### src/rtl/period_meter_if.sv
// Measurement bus of the clk_in period meter.
// master drives clk_in/enable, slave is the meter itself.
interface period_meter_if #(
    parameter int WIDTH = 32
);
    logic             clk_in;
    logic             enable;
    logic [WIDTH-1:0] period;
    logic [WIDTH-1:0] high_time;
    logic             meas_valid;
    logic             timeout;
    logic [15:0]      meas_count;
    logic             busy;

    modport master (
        output clk_in,
        output enable,
        input  period,
        input  high_time,
        input  meas_valid,
        input  timeout,
        input  meas_count,
        input  busy
    );

    modport slave (
        input  clk_in,
        input  enable,
        output period,
        output high_time,
        output meas_valid,
        output timeout,
        output meas_count,
        output busy
    );
endinterface

### src/rtl/period_meter.sv
// Period / high-time meter for an asynchronous divided clock.
// Counts sysclk cycles between synchronized clk_in edges.
module period_meter #(
    parameter int WIDTH       = 32,
    parameter int SYNC_STAGES = 2,
    parameter int TIMEOUT     = 1024
) (
    input logic           sysclk,
    input logic           rst,
    period_meter_if.slave bus
);

    typedef enum logic [1:0] {
        IDLE,
        ARM,
        MEASURE
    } state_e;

    localparam logic [WIDTH-1:0] ONE = WIDTH'(1);
    localparam logic [WIDTH-1:0] TMO = WIDTH'(TIMEOUT);

    logic [SYNC_STAGES-1:0] sync_q;
    logic                   s_d_q;
    logic                   sync_s;
    logic                   rise;
    logic                   fall;

    state_e           state_q, state_d;
    logic [WIDTH-1:0] cnt_q, cnt_d;
    logic [WIDTH-1:0] hi_q, hi_d;
    logic [WIDTH-1:0] period_q, period_d;
    logic [WIDTH-1:0] high_q, high_d;
    logic             valid_q, valid_d;
    logic             timeout_q, timeout_d;
    logic [15:0]      meas_count_q, meas_count_d;

    assign sync_s = sync_q[SYNC_STAGES-1];
    assign rise   = sync_s & ~s_d_q;
    assign fall   = ~sync_s & s_d_q;

    // clk_in synchronizer plus one delayed copy for edge detection
    always_ff @(posedge sysclk or posedge rst) begin
        if (rst) begin
            sync_q <= '0;
            s_d_q  <= 1'b0;
        end else begin
            sync_q <= {sync_q[SYNC_STAGES-2:0], bus.clk_in};
            s_d_q  <= sync_s;
        end
    end

    // next state: counter, captures and flags
    always_comb begin
        state_d      = state_q;
        cnt_d        = cnt_q;
        hi_d         = hi_q;
        period_d     = period_q;
        high_d       = high_q;
        valid_d      = 1'b0;
        timeout_d    = timeout_q;
        meas_count_d = meas_count_q;
        if (!bus.enable) begin
            state_d = IDLE;
            cnt_d   = '0;
            hi_d    = '0;
        end else begin
            unique case (state_q)
                IDLE: begin
                    state_d = ARM;
                    cnt_d   = '0;
                end
                ARM: begin
                    if (rise) begin
                        state_d = MEASURE;
                        cnt_d   = ONE;
                    end else if (cnt_q == TMO) begin
                        timeout_d = 1'b1;
                        cnt_d     = '0;
                    end else begin
                        cnt_d = cnt_q + ONE;
                    end
                end
                MEASURE: begin
                    // a rise on the timeout cycle still ends a measurement
                    if (rise) begin
                        period_d     = cnt_q;
                        high_d       = hi_q;
                        valid_d      = 1'b1;
                        meas_count_d = meas_count_q + 16'd1;
                        timeout_d    = 1'b0;
                        cnt_d        = ONE;
                    end else if (cnt_q == TMO) begin
                        timeout_d = 1'b1;
                        state_d   = ARM;
                        cnt_d     = '0;
                    end else begin
                        cnt_d = cnt_q + ONE;
                        if (fall) begin
                            hi_d = cnt_q;
                        end
                    end
                end
                default: begin
                    state_d = IDLE;
                    cnt_d   = '0;
                    hi_d    = '0;
                end
            endcase
        end
    end

    // state and result registers
    always_ff @(posedge sysclk or posedge rst) begin
        if (rst) begin
            state_q      <= IDLE;
            cnt_q        <= '0;
            hi_q         <= '0;
            period_q     <= '0;
            high_q       <= '0;
            valid_q      <= 1'b0;
            timeout_q    <= 1'b0;
            meas_count_q <= '0;
        end else begin
            state_q      <= state_d;
            cnt_q        <= cnt_d;
            hi_q         <= hi_d;
            period_q     <= period_d;
            high_q       <= high_d;
            valid_q      <= valid_d;
            timeout_q    <= timeout_d;
            meas_count_q <= meas_count_d;
        end
    end

    assign bus.period     = period_q;
    assign bus.high_time  = high_q;
    assign bus.meas_valid = valid_q;
    assign bus.timeout    = timeout_q;
    assign bus.meas_count = meas_count_q;
    assign bus.busy       = (state_q != IDLE);

endmodule

### src/flat_wrapper.sv
// flat-port wrapper written by rule: the top's interface ports become plain ports
module period_meter_flat 
#(
    parameter int WIDTH       = 32,
    parameter int SYNC_STAGES = 2,
    parameter int TIMEOUT     = 1024
)
  (sysclk, rst, bus_clk_in, bus_enable, bus_period, bus_high_time, bus_meas_valid, bus_timeout, bus_meas_count, bus_busy);
  period_meter_if #(.WIDTH(WIDTH)) bus_i ();
  input logic sysclk;
  input logic rst;
  input wire logic [$bits(bus_i.clk_in)-1:0] bus_clk_in;
  input wire logic [$bits(bus_i.enable)-1:0] bus_enable;
  output wire logic [$bits(bus_i.period)-1:0] bus_period;
  output wire logic [$bits(bus_i.high_time)-1:0] bus_high_time;
  output wire logic [$bits(bus_i.meas_valid)-1:0] bus_meas_valid;
  output wire logic [$bits(bus_i.timeout)-1:0] bus_timeout;
  output wire logic [$bits(bus_i.meas_count)-1:0] bus_meas_count;
  output wire logic [$bits(bus_i.busy)-1:0] bus_busy;
  assign bus_i.clk_in = bus_clk_in;
  assign bus_i.enable = bus_enable;
  assign bus_period = bus_i.period;
  assign bus_high_time = bus_i.high_time;
  assign bus_meas_valid = bus_i.meas_valid;
  assign bus_timeout = bus_i.timeout;
  assign bus_meas_count = bus_i.meas_count;
  assign bus_busy = bus_i.busy;
  period_meter #(.WIDTH(WIDTH), .SYNC_STAGES(SYNC_STAGES), .TIMEOUT(TIMEOUT)) u_core (.sysclk(sysclk), .rst(rst), .bus(bus_i));
endmodule
### config.mk
export PLATFORM = ihp-sg13g2
export DESIGN_NAME = period_meter_flat
export DESIGN_NICKNAME = d
export VERILOG_FILES = /design/src/rtl/period_meter_if.sv /design/src/rtl/period_meter.sv /design/src/flat_wrapper.sv
export SDC_FILE = /design/constraint.sdc
export NUM_CORES = 1
export LEC_CHECK = 0
export ABC_AREA = 1
export BUFFER_PORTS_ARGS = -buffer_cell sg13g2_buf_1
export CAP_MARGIN = 20
export CORE_ASPECT_RATIO = 1.4
export CORE_MARGIN = 35
export CORE_UTILIZATION = 51
export DETAILED_ROUTE_END_ITERATION = 8
export PLACE_DENSITY_LB_ADDON = 0.2
export SLEW_MARGIN = 5
export SYNTH_ARGS = -nofsm -noshare
export SYNTH_HDL_FRONTEND = slang
export SYNTH_SLANG_ARGS = --single-unit
### constraint.sdc
create_clock -name sysclk -period 2.97 [get_ports sysclk]
set_clock_uncertainty 0.1 [all_clocks]
set_input_delay 0.297 -clock sysclk [delete_from_list [all_inputs] [get_ports sysclk]]
set_output_delay 0.297 -clock sysclk [all_outputs]
set_load 0.01 [all_outputs]
==> results of run 1 <==
worst min path at each step:
| stage | start | to | cells after the start |
|---|---|---|---|
| 2_1_floorplan | u_core.sync_q[0]$_DFF_PP0_ | u_core.sync_q[1]$_DFF_PP0_ | 0 |
| 3_3_place_gp | u_core.sync_q[0]$_DFF_PP0_ | u_core.sync_q[1]$_DFF_PP0_ | 0 |
| 3_5_place_dp | u_core.sync_q[0]$_DFF_PP0_ | u_core.sync_q[1]$_DFF_PP0_ | 0 |
| 4_1_cts | bus_enable | u_core.state_q[0]$_DFFE_PP0P_ | 3 |
| 5_1_grt | bus_enable | u_core.state_q[0]$_DFFE_PP0P_ | 3 |
| 6_report | bus_enable | u_core.state_q[0]$_DFFE_PP0P_ | 3 |
metal layers:
layer	vias to the layer above	GRT usage, %	wire [um]
Metal4	2	0	358
Metal3	54	9.28	9350
Metal2	2205	14.9	11500
Metal1	2489	-	-
Metal5	-	0	7
stage by stage:
stage	utilization [%]	hold WS, ns
finish	64.2	0.0752
global route	64.2	0.0502
CTS	64.2	0.0657
detailed placement	56.8	0.0909
global placement	56.8	0.0858
floorplan	-	0.0836
cell usage after synthesis:
library cell     instances
sg13g2_and3_1            1
sg13g2_nand2_1          46
sg13g2_inv_1            80
sg13g2_mux2_1            7
sg13g2_nand4_1          10
sg13g2_o21ai_1          60
sg13g2_a21oi_1          43
sg13g2_and2_1            2
sg13g2_buf_1            28
sg13g2_nand2_2           1
sg13g2_xnor2_1           8
sg13g2_a22oi_1           2
sg13g2_nor4_1           10
sg13g2_nor2b_1           4
sg13g2_inv_2             2
sg13g2_xor2_1            4
sg13g2_nor3_2            5
sg13g2_nor2_2            1
sg13g2_nor3_1           28
sg13g2_nand3_1          39
sg13g2_nor2_1           78
sg13g2_and4_1            1
sg13g2_dfrbpq_1        151
sg13g2_mux2_2            1
registers in the layout, summed over array words and instances (netlist names):
register and flops:
u_core.bus.high_time 32, u_core.bus.period 32, u_core.cnt_q 32, u_core.hi_q 32
u_core.bus.meas_count 16, u_core.state_q 2, u_core.sync_q 2, u_core.bus.meas_valid 1
u_core.bus.timeout 1, u_core.s_d_q 1
cell families (layout without fill, tap and decap cells):
| kind of cell | after synthesis | count (layout) | share of synthesized area [%] |
|---|---|---|---|
| and+or+nand+nor | 226 | 226 | 17.0 |
| DFF | 151 | 151 | 65.8 |
| buffers and inverters | 110 | 289 | 5.81 |
| AOI/OAI and AO/OA | 105 | 105 | 8.51 |
| xor gates and xnor gates | 12 | 12 | 1.55 |
| muxes | 8 | 8 | 1.31 |
final cells by class:
| type | count | area, sq um |
|---|---|---|
| inverters | 82 | 452 |
| multi-input cells | 351 | 3190 |
| repair buffers | 149 | 1090 |
| clock buffers | 49 | 1500 |
| clock inverters | 9 | 49.0 |
| fillers | 1054 | 7630 |
| flip-flops and latches | 151 | 7400 |
power by group through the flow:
stage / registers, mW / logic [mW] / clock network (mW)
after floorplan: 3.26 / 0.258 / 0
after global placement: 3.21 / 0.569 / 0
after detailed placement: 3.22 / 0.576 / 0
after CTS: 3.20 / 0.582 / 2.31
after global routing: 3.21 / 0.645 / 2.41
final: 3.19 / 0.553 / 2.29
critical path, cell delays in order, from the launching register on:
cell	delay, ns
sg13g2_dfrbpq_1	0.23
sg13g2_nand2_2	0.09
sg13g2_nor3_2	0.13
sg13g2_nand4_1	0.21
sg13g2_nor3_2	0.17
sg13g2_nand4_1	0.24
sg13g2_nor3_2	0.17
sg13g2_nand4_1	0.25
sg13g2_nor3_2	0.16
sg13g2_nand4_1	0.28
sg13g2_nor3_2	0.26
sg13g2_nand4_1	0.16
sg13g2_a21oi_1	0.10
==> summary.log, run 1 <==
INFO  layout         layout-area-overhead-vs-synth=21.7%
INFO  power          worst_ir_drop_vdd=0.0189V
INFO  die            rows=45
INFO  synth          post_synth_inst_count=612
INFO  sta            tns=0ns
INFO  clock_tree     cts.root.buffer_cell=sg13g2_buf_8
INFO  global_routing grt_antenna_before_repair=0
INFO  layout         fin_area=13700squm
INFO  place          io_buffer_count=86
INFO  layout         final_common_cell=sg13g2_dfrbpq_1
INFO  clock_tree     postCtsHoldBufs=1
INFO  layout         final_cell_mix=sg13g2_dfrbpq_1, sg13g2_buf_1, sg13g2_inv_1
INFO  sta            max_freq=375MHz
INFO  global_routing grt_usage=5.90%
INFO  place          dp_cells=732
INFO  critical_path  critPathCaptureType=register
INFO  synth          ys_types=24
INFO  route          routedWlPerCell=26.8um
INFO  critical_path  crit_arrival=2.80ns
INFO  clock_tree     ctsHtreeMaxLevel=5
INFO  clock_tree     post-cts-setup-buffer-count=0
INFO  power          sw_frac_of_total=18.7%
INFO  critical_path  critical_path_class=reg2reg
INFO  critical_path  crit_fanout=7
INFO  clock_tree     cts_buffers=49
INFO  sta            setup_violations=0
INFO  clock_tree     tritoncts_clock_tree=done
INFO  place          place_hpwl=16.1mm
INFO  synth          syn_nets=616
INFO  critical_path  setup.worst_path.end=u_core.cnt_q[30]$_DFF_PP0_
INFO  flow_run       max_cap_viol_count=0
INFO  synth          post_synth_main_area_contributors=sg13g2_dfrbpq_1, sg13g2_nor2_1, sg13g2_o21ai_1
INFO  route          first_pass_iters=4
INFO  route          viasPerCell=6.01
INFO  synth          synth.top_cell.area_share=65.8%
INFO  clock_tree     cts-resized-gates=0
INFO  sta            period_minus_slack=2.67ns
INFO  sta            layout_worst_path_cycle_share=89.7%
INFO  die            floorplan.initialDensity=52.7%
INFO  die            x_dimension_of_the_die=195um
INFO  power          clock_power_share=37.9%
INFO  route          antenna_left=0
INFO  global_routing via_count_of_the_first_global_routing_pass=4871
INFO  clock_tree     cts_sinks=151
INFO  layout         antennaDiodeCount=0
INFO  die            io_count=87
INFO  layout         finish.cell_count_without_fillers=791
INFO  clock_tree     clk_latency=0.37ns
INFO  power          cellInternalPower=4.90mW
INFO  power          comb_power_share=9.2%
INFO  power          power.total=6.03mW
INFO  die            floorplan.core_area=21300squm
INFO  die            n_tap_cell=0
INFO  global_routing wire_length_of_the_first_global_routing_pass=33.1mm
INFO  route          detail_route.iter0.violations=224
INFO  global_routing grt_start_max_net_pins=17
INFO  clock_tree     clk_pin_slew=0.03ns
INFO  sta            final_critical_path_setup_slack=0.305ns
INFO  run_status     failed_checks=max-fanout violations
INFO  min_path       min_path_type=in2reg
INFO  route          detail_route.drc_violations=0
INFO  sta            hold_violations_final=0
INFO  route          vias=4750
INFO  sta            worstMarginPinSlew=0.373ns
INFO  synth          synth_register_bits=151
INFO  sta            grt_setup_unrepaired=false
INFO  critical_path  crit_required=3.11ns
INFO  power          power_density=441nW/um^2
INFO  place          dpl-instance-area=12100squm
INFO  run_status     outcome=finished with violations
INFO  global_routing grt_remaining_overflow=0
INFO  critical_path  worst_r2r_setup_slack=0.30ns
INFO  route          postRouteWirelength=21.2mm
INFO  synth          post_synth.cell_area_avg=18.4squm
INFO  synth          synth.cell_area=11200squm
INFO  power          power.switching=1.13mW
INFO  layout         final_layout_size_suffix_gt1_share=7.59%
INFO  sta            timing.final.max_slew_violations=0
INFO  sta            slew_headroom=85.1%
INFO  die            die_height=246um
INFO  clock_tree     ctsLongestPathBuffers=3
INFO  die            floorplan.die_area=48000squm
INFO  critical_path  cp-start-kind=register
INFO  layout         finish.net_count=788
INFO  place          routabilityCongestion=0.518
INFO  critical_path  regToRegEndpoint=u_core.cnt_q[30]$_DFF_PP0_
INFO  sta            fanout_violations=1
INFO  place          dp_worst_setup_slack=0.354ns
INFO  synth          synth_sequential_area_ratio=65.8%
INFO  synth          synth.yosys.warnings=1
INFO  critical_path  worstRegToRegCells=12
INFO  synth          synth_largest_area_cell=sg13g2_dfrbpq_1
INFO  critical_path  regToRegStartpoint=u_core.cnt_q[0]$_DFF_PP0_
INFO  power          leakage_component_of_the_power=560nW
INFO  power          share_seq_of_total_power=52.9%
INFO  critical_path  critical_path.startpoint=u_core.cnt_q[0]$_DFF_PP0_
(Power assumes the default switching activity.)
==> run 2, diff against run 1 <==
--- a/config.mk
+++ b/config.mk
@@ -10,7 +10,7 @@
 export CAP_MARGIN = 20
 export CORE_ASPECT_RATIO = 1.4
 export CORE_MARGIN = 35
-export CORE_UTILIZATION = 51
+export CORE_UTILIZATION = 34
 export DETAILED_ROUTE_END_ITERATION = 8
 export PLACE_DENSITY_LB_ADDON = 0.2
 export SLEW_MARGIN = 5
==> run 2 against run 1 <==
Against the previous run: the run still ends with max-fanout violations unresolved; maximum frequency rose by 4.2%; cell count grew 0.63%; power rose by 0.28%; non-clock buffer count increased by 5; utilization down 22 points; critical path type unchanged.
==> summary.log, run 2 (same netlist as run 1, synthesis figures left out) <==
INFO  die            io_count=87
INFO  global_routing grt_start_max_net_pins=17
INFO  place          place_hpwl=17.4mm
INFO  global_routing grt_antenna_before_repair=0
INFO  power          comb_power_share=9.3%
INFO  die            floorplan.initialDensity=34.6%
INFO  route          first_pass_iters=4
INFO  die            x_dimension_of_the_die=224um
INFO  run_status     outcome=finished with violations
INFO  layout         layout-area-overhead-vs-synth=22.1%
INFO  power          leakage_component_of_the_power=1240nW
INFO  global_routing grt_usage=4.80%
INFO  layout         antennaDiodeCount=0
INFO  critical_path  crit_fanout=7
INFO  critical_path  critPathCaptureType=register
INFO  power          share_seq_of_total_power=52.7%
INFO  sta            max_freq=391MHz
INFO  power          cellInternalPower=4.91mW
INFO  place          dpl-instance-area=12100squm
INFO  sta            layout_worst_path_cycle_share=86.1%
INFO  clock_tree     ctsLongestPathBuffers=3
INFO  global_routing grt_remaining_overflow=0
INFO  layout         fin_area=13700squm
INFO  place          routabilityCongestion=0.502
INFO  sta            worstMarginPinSlew=0.376ns
INFO  sta            fanout_violations=1
INFO  route          viasPerCell=5.91
INFO  power          worst_ir_drop_vdd=0.00600V
INFO  layout         finish.cell_count_without_fillers=796
INFO  clock_tree     tritoncts_clock_tree=done
INFO  clock_tree     cts.root.buffer_cell=sg13g2_buf_8
INFO  clock_tree     clk_latency=0.37ns
INFO  route          postRouteWirelength=22.5mm
INFO  clock_tree     ctsHtreeMaxLevel=5
INFO  route          vias=4703
INFO  power          clock_power_share=37.9%
INFO  clock_tree     cts_sinks=151
INFO  power          power_density=441nW/um^2
INFO  die            die_height=285um
INFO  power          sw_frac_of_total=18.9%
INFO  sta            setup_violations=0
INFO  sta            period_minus_slack=2.56ns
INFO  die            floorplan.die_area=63800squm
INFO  sta            slew_headroom=85.0%
INFO  layout         finish.net_count=793
INFO  sta            grt_setup_unrepaired=false
INFO  global_routing via_count_of_the_first_global_routing_pass=5024
INFO  sta            timing.final.max_slew_violations=0
INFO  layout         final_layout_size_suffix_gt1_share=7.79%
INFO  critical_path  worst_r2r_setup_slack=0.41ns
INFO  critical_path  crit_required=3.12ns
INFO  place          dp_cells=736
INFO  global_routing wire_length_of_the_first_global_routing_pass=34.9mm
INFO  layout         final_cell_mix=sg13g2_buf_1, sg13g2_dfrbpq_1, sg13g2_inv_1
INFO  sta            hold_violations_final=0
INFO  die            rows=56
INFO  critical_path  critical_path_class=reg2reg
INFO  place          io_buffer_count=86
INFO  clock_tree     clk_pin_slew=0.03ns
INFO  route          detail_route.iter0.violations=205
INFO  clock_tree     cts_buffers=49
INFO  min_path       min_path_type=in2reg
INFO  critical_path  cp-start-kind=register
INFO  flow_run       max_cap_viol_count=0
INFO  route          antenna_left=0
INFO  die            floorplan.core_area=32500squm
INFO  sta            tns=0ns
INFO  critical_path  crit_arrival=2.70ns
INFO  route          detail_route.drc_violations=0
INFO  die            n_tap_cell=0
INFO  route          routedWlPerCell=28.2um
INFO  power          power.switching=1.14mW
INFO  run_status     failed_checks=max-fanout violations
run 2: cell types whose count changed in the layout (fill, tap and decap cells not counted):
cell,before,now
sg13g2_buf_4,0,1
sg13g2_buf_2,0,1
sg13g2_buf_1,148,151
run 2: worst paths after layout:
kind | end | start | cells past startpoint
worst min register to register | u_core.sync_q[1]$_DFF_PP0_ | u_core.sync_q[0]$_DFF_PP0_ | 0
min in group asynchronous | u_core.cnt_q[31]$_DFF_PP0_ | rst | 2
worst max register to register | u_core.cnt_q[31]$_DFF_PP0_ | u_core.cnt_q[0]$_DFF_PP0_ | 14
worst min-delay path | u_core.state_q[0]$_DFFE_PP0P_ | bus_enable | 3
worst max-delay path | u_core.cnt_q[31]$_DFF_PP0_ | u_core.cnt_q[0]$_DFF_PP0_ | 14
max in group asynchronous | u_core.bus.period[4]$_DFFE_PP0P_ | rst | 5
run 2: critical path, stage by stage (launching register included):
cell and delay, ns:
sg13g2_dfrbpq_1 0.23, sg13g2_nand2_2 0.09, sg13g2_nor3_2 0.14, sg13g2_nand4_1 0.20, sg13g2_nor3_2 0.17, sg13g2_nand4_1 0.22
sg13g2_nor3_2 0.17, sg13g2_nand4_1 0.23, sg13g2_nor3_2 0.15, sg13g2_nand4_1 0.14, sg13g2_buf_4 0.12, sg13g2_nor3_2 0.19
sg13g2_nand3_1 0.18, sg13g2_nand2_1 0.06, sg13g2_a21oi_1 0.06
run 2: metrics by stage:
step           worst slack (ns)  hold slack (ns)  util (%)  power (mW)
2_1_floorplan             0.784           0.0836         -        3.52
3_3_place_gp              0.409           0.0861      37.3        3.80
3_5_place_dp              0.299           0.0842      37.3        3.81
4_1_cts                   0.292           0.0370      42.2        6.12
5_1_grt                   0.157           0.0368      42.2        6.29
6_report                  0.412           0.0525      42.2        6.05
run 2: timing repair:
action                     in CTS  in global routing
hold endpoints to repair        1                  0
resized for setup               0                  0
setup buffers                   0                  1
setup endpoints to repair       0                  3
hold buffers                    1                  0
run 2: metal layers:
metal   wire length (um)  global-route usage [%]
Metal5                 0                       0
Metal2             12500                    12.5
Metal3              9680                    7.31
Metal4               272                       0
run 2: power by group through the flow:
stage | sequential, mW | combinational, mW | clock, mW
2_1_floorplan | 3.26 | 0.258 | 0
3_3_place_gp | 3.21 | 0.592 | 0
3_5_place_dp | 3.21 | 0.596 | 0
4_1_cts | 3.20 | 0.599 | 2.32
5_1_grt | 3.21 | 0.662 | 2.41
6_report | 3.19 | 0.564 | 2.30
run 2: cell type report:
type / count / area, sq um
repair buffers: 154 / 1140
multi-input cells: 351 / 3190
flip-flops and latches: 151 / 7400
clock buffers: 49 / 1500
fillers: 1990 / 18800
clock inverters: 9 / 49.0
inverters: 82 / 452
==> run 3, diff against run 2 <==
--- a/config.mk
+++ b/config.mk
@@ -8,9 +8,8 @@
 export ABC_AREA = 1
 export BUFFER_PORTS_ARGS = -buffer_cell sg13g2_buf_1
 export CAP_MARGIN = 20
-export CORE_ASPECT_RATIO = 1.4
 export CORE_MARGIN = 35
-export CORE_UTILIZATION = 34
+export CORE_UTILIZATION = 35
 export DETAILED_ROUTE_END_ITERATION = 8
 export PLACE_DENSITY_LB_ADDON = 0.2
 export SLEW_MARGIN = 5
==> run 3 against run 2 <==
Against the previous run: the flow still finishes with violations (max-fanout violations); utilization grew 1.9 points; cell count is 0.25% higher; power increased by 0.17%; register-to-register slack got worse by 0.13 ns; sequential power barely moved; via count rose by 0.15%; count of clock-buffer cells in the layout unchanged; largest power group unchanged.
==> summary.log, run 3 (same netlist as run 1, synthesis figures left out) <==
INFO  power          cellInternalPower=4.91mW
INFO  clock_tree     cts_buffers=49
INFO  power          comb_power_share=9.3%
INFO  critical_path  cpPeakStageDelay=0.29ns
INFO  critical_path  critPathSlowestCell=sg13g2_nand4_1
INFO  clock_tree     ctsLongestPathBuffers=3
INFO  sta            hold_violations_final=0
INFO  die            floorplan.core_area=31100squm
INFO  critical_path  setup.worst_path.end=u_core.cnt_q[26]$_DFF_PP0_
INFO  critical_path  regToRegStartpoint=u_core.cnt_q[0]$_DFF_PP0_
INFO  power          worst_ir_drop_vdd=0.00423V
INFO  global_routing grt_start_max_net_pins=17
INFO  critical_path  regToRegEndpoint=u_core.cnt_q[26]$_DFF_PP0_
INFO  route          viasPerCell=5.90
INFO  layout         finish.net_count=795
INFO  route          routedWlPerCell=27.9um
INFO  power          share_seq_of_total_power=52.7%
INFO  critical_path  critical_path_class=reg2reg
INFO  die            floorplan.initialDensity=36.1%
INFO  critical_path  critPathCaptureType=register
INFO  route          vias=4710
INFO  power          power_density=441nW/um^2
INFO  power          sw_frac_of_total=19.0%
INFO  global_routing grt_antenna_before_repair=0
INFO  critical_path  crit_fanout=6
INFO  clock_tree     cts-resized-gates=0
INFO  place          dp_cells=738
INFO  sta            slew_headroom=84.1%
INFO  clock_tree     cts_sinks=151
INFO  layout         layout.area.seq=7400squm
INFO  flow_run       max_cap_viol_count=0
INFO  layout         antennaDiodeCount=0
INFO  layout         final_cell_mix=sg13g2_buf_1, sg13g2_dfrbpq_1, sg13g2_inv_1
INFO  power          leakage_component_of_the_power=1170nW
INFO  sta            layout_worst_path_cycle_share=90.6%
INFO  run_status     outcome=finished with violations
INFO  route          post_route_metal2_wirelength=11.2mm
INFO  route          first_pass_iters=4
INFO  place          io_buffer_count=86
INFO  run_status     failed_checks=max-fanout violations
INFO  critical_path  crit_arrival=2.82ns
INFO  critical_path  worst_r2r_setup_slack=0.28ns
INFO  route          detail_route.drc_violations=0
INFO  global_routing wire_length_of_the_first_global_routing_pass=34.2mm
INFO  critical_path  worstRegToRegCells=13
INFO  sta            fanout_violations=1
INFO  place          place_hpwl=17.1mm
INFO  power          power.total=6.06mW
INFO  critical_path  crit_required=3.10ns
INFO  sta            timing.final.max_slew_violations=0
INFO  die            rows=46
INFO  die            x_dimension_of_the_die=249um
INFO  power          power.switching=1.15mW
INFO  route          postRouteWirelength=22.3mm
INFO  clock_tree     clk_latency=0.37ns
INFO  sta            worstMarginPinSlew=0.399ns
INFO  sta            grt_setup_unrepaired=false
INFO  critical_path  cp-start-kind=register
INFO  clock_tree     tritoncts_clock_tree=done
INFO  die            die_height=249um
INFO  sta            tns=0ns
INFO  critical_path  critical_path.startpoint=u_core.cnt_q[0]$_DFF_PP0_
INFO  sta            setup_violations=0
INFO  global_routing grt_remaining_overflow=0
INFO  sta            max_freq=371MHz
INFO  clock_tree     ctsHtreeMaxLevel=5
INFO  clock_tree     cts.root.buffer_cell=sg13g2_buf_8
INFO  layout         area_taken_by_multi_input_logic_gates=3190squm
INFO  layout         layout-area-overhead-vs-synth=22.2%
INFO  global_routing via_count_of_the_first_global_routing_pass=5007
INFO  sta            hold_slack=0.0646ns
INFO  place          dpl-instance-area=12200squm
INFO  route          detail_route.iter0.violations=204
INFO  layout         finish.cell_count_without_fillers=798
INFO  layout         fin_area=13700squm
INFO  route          detailroute.wirelength.metal4=257um
INFO  critical_path  crit_top_cell=sg13g2_nor3_2
INFO  critical_path  critical_path.cell_chain=nand2_2, nor3_2, nand4_1, nor3_2, nand4_1, nor3_2, nand4_1, nor3_2, nand4_1, nor3_2, buf_1, nor2_1, nor3_1
INFO  die            io_count=87
INFO  route          metal3RoutedLength=10.8mm
INFO  min_path       min_path_type=in2reg
INFO  layout         fill_cells=1852
INFO  layout         final_layout_size_suffix_gt1_share=7.77%
INFO  die            floorplan.die_area=62100squm
INFO  power          clock_power_share=38.0%
INFO  place          routabilityCongestion=0.527
INFO  die            n_tap_cell=0
INFO  route          antenna_left=0
INFO  global_routing grt_usage=4.84%
INFO  clock_tree     clk_pin_slew=0.03ns
INFO  layout         final_common_cell=sg13g2_buf_1
INFO  sta            period_minus_slack=2.69ns
## run 3: cell type report
type,instances,area share [%]
Inverter,82,3.29
Multi-Input combinational cell,351,23.2
Timing Repair Buffer,156,8.34
Sequential cell,151,53.9
Clock buffer,49,11.0
Clock inverter,9,0.357
## run 3: how the worst min path moves through the flow
stage | startpoint | endpoint | slack [ns] | depth (start not counted)
3_5_place_dp | u_core.sync_q[0]$_DFF_PP0_ | u_core.sync_q[1]$_DFF_PP0_ | 0.08 | 0
2_1_floorplan | u_core.sync_q[0]$_DFF_PP0_ | u_core.sync_q[1]$_DFF_PP0_ | 0.08 | 0
6_report | bus_enable | u_core.state_q[0]$_DFFE_PP0P_ | 0.06 | 3
5_1_grt | bus_enable | u_core.state_q[0]$_DFFE_PP0P_ | 0.06 | 3
3_3_place_gp | u_core.sync_q[0]$_DFF_PP0_ | u_core.sync_q[1]$_DFF_PP0_ | 0.09 | 0
4_1_cts | bus_enable | u_core.state_q[0]$_DFFE_PP0P_ | 0.04 | 3
## run 3: power groups by stage
stage / Clock (mW) / Sequential, mW / Combinational (mW)
detailed placement: 0 / 3.22 / 0.597
global placement: 0 / 3.21 / 0.595
global route: 2.43 / 3.22 / 0.662
CTS: 2.33 / 3.20 / 0.602
finish: 2.30 / 3.19 / 0.565
floorplan: 0 / 3.26 / 0.258
## run 3: metal layers
layer   share of wire [%]  GRT usage [%]  up-vias
Metal1                  -              -     2509
Metal2                 50           11.0     2150
Metal3                 49           8.56       51
Metal4                1.2         0.0416        0
Metal5                  0              0        -
## run 3: worst max-delay path: cells and delay by family (launching register included)
family,cells,cell delay (ns)
flip-flops,1,0.23
AND/OR/NAND/NOR,12,2.08
buffers and inverters,1,0.14
## run 3: metrics by stage
step / utilization (%) / worst slack, ns
after floorplan: - / 0.784
after global placement: 39.1 / 0.456
after detailed placement: 39.1 / 0.358
after CTS: 44.1 / 0.318
after global routing: 44.1 / 0.0317
final: 44.1 / 0.278
## run 3: what timing repair did
item                                    4_1_cts  5_1_grt
hold buffers                                  1        0
hold endpoints to repair                      1        0
setup buffers                                 0        1
endpoints found under the setup margin        0        1
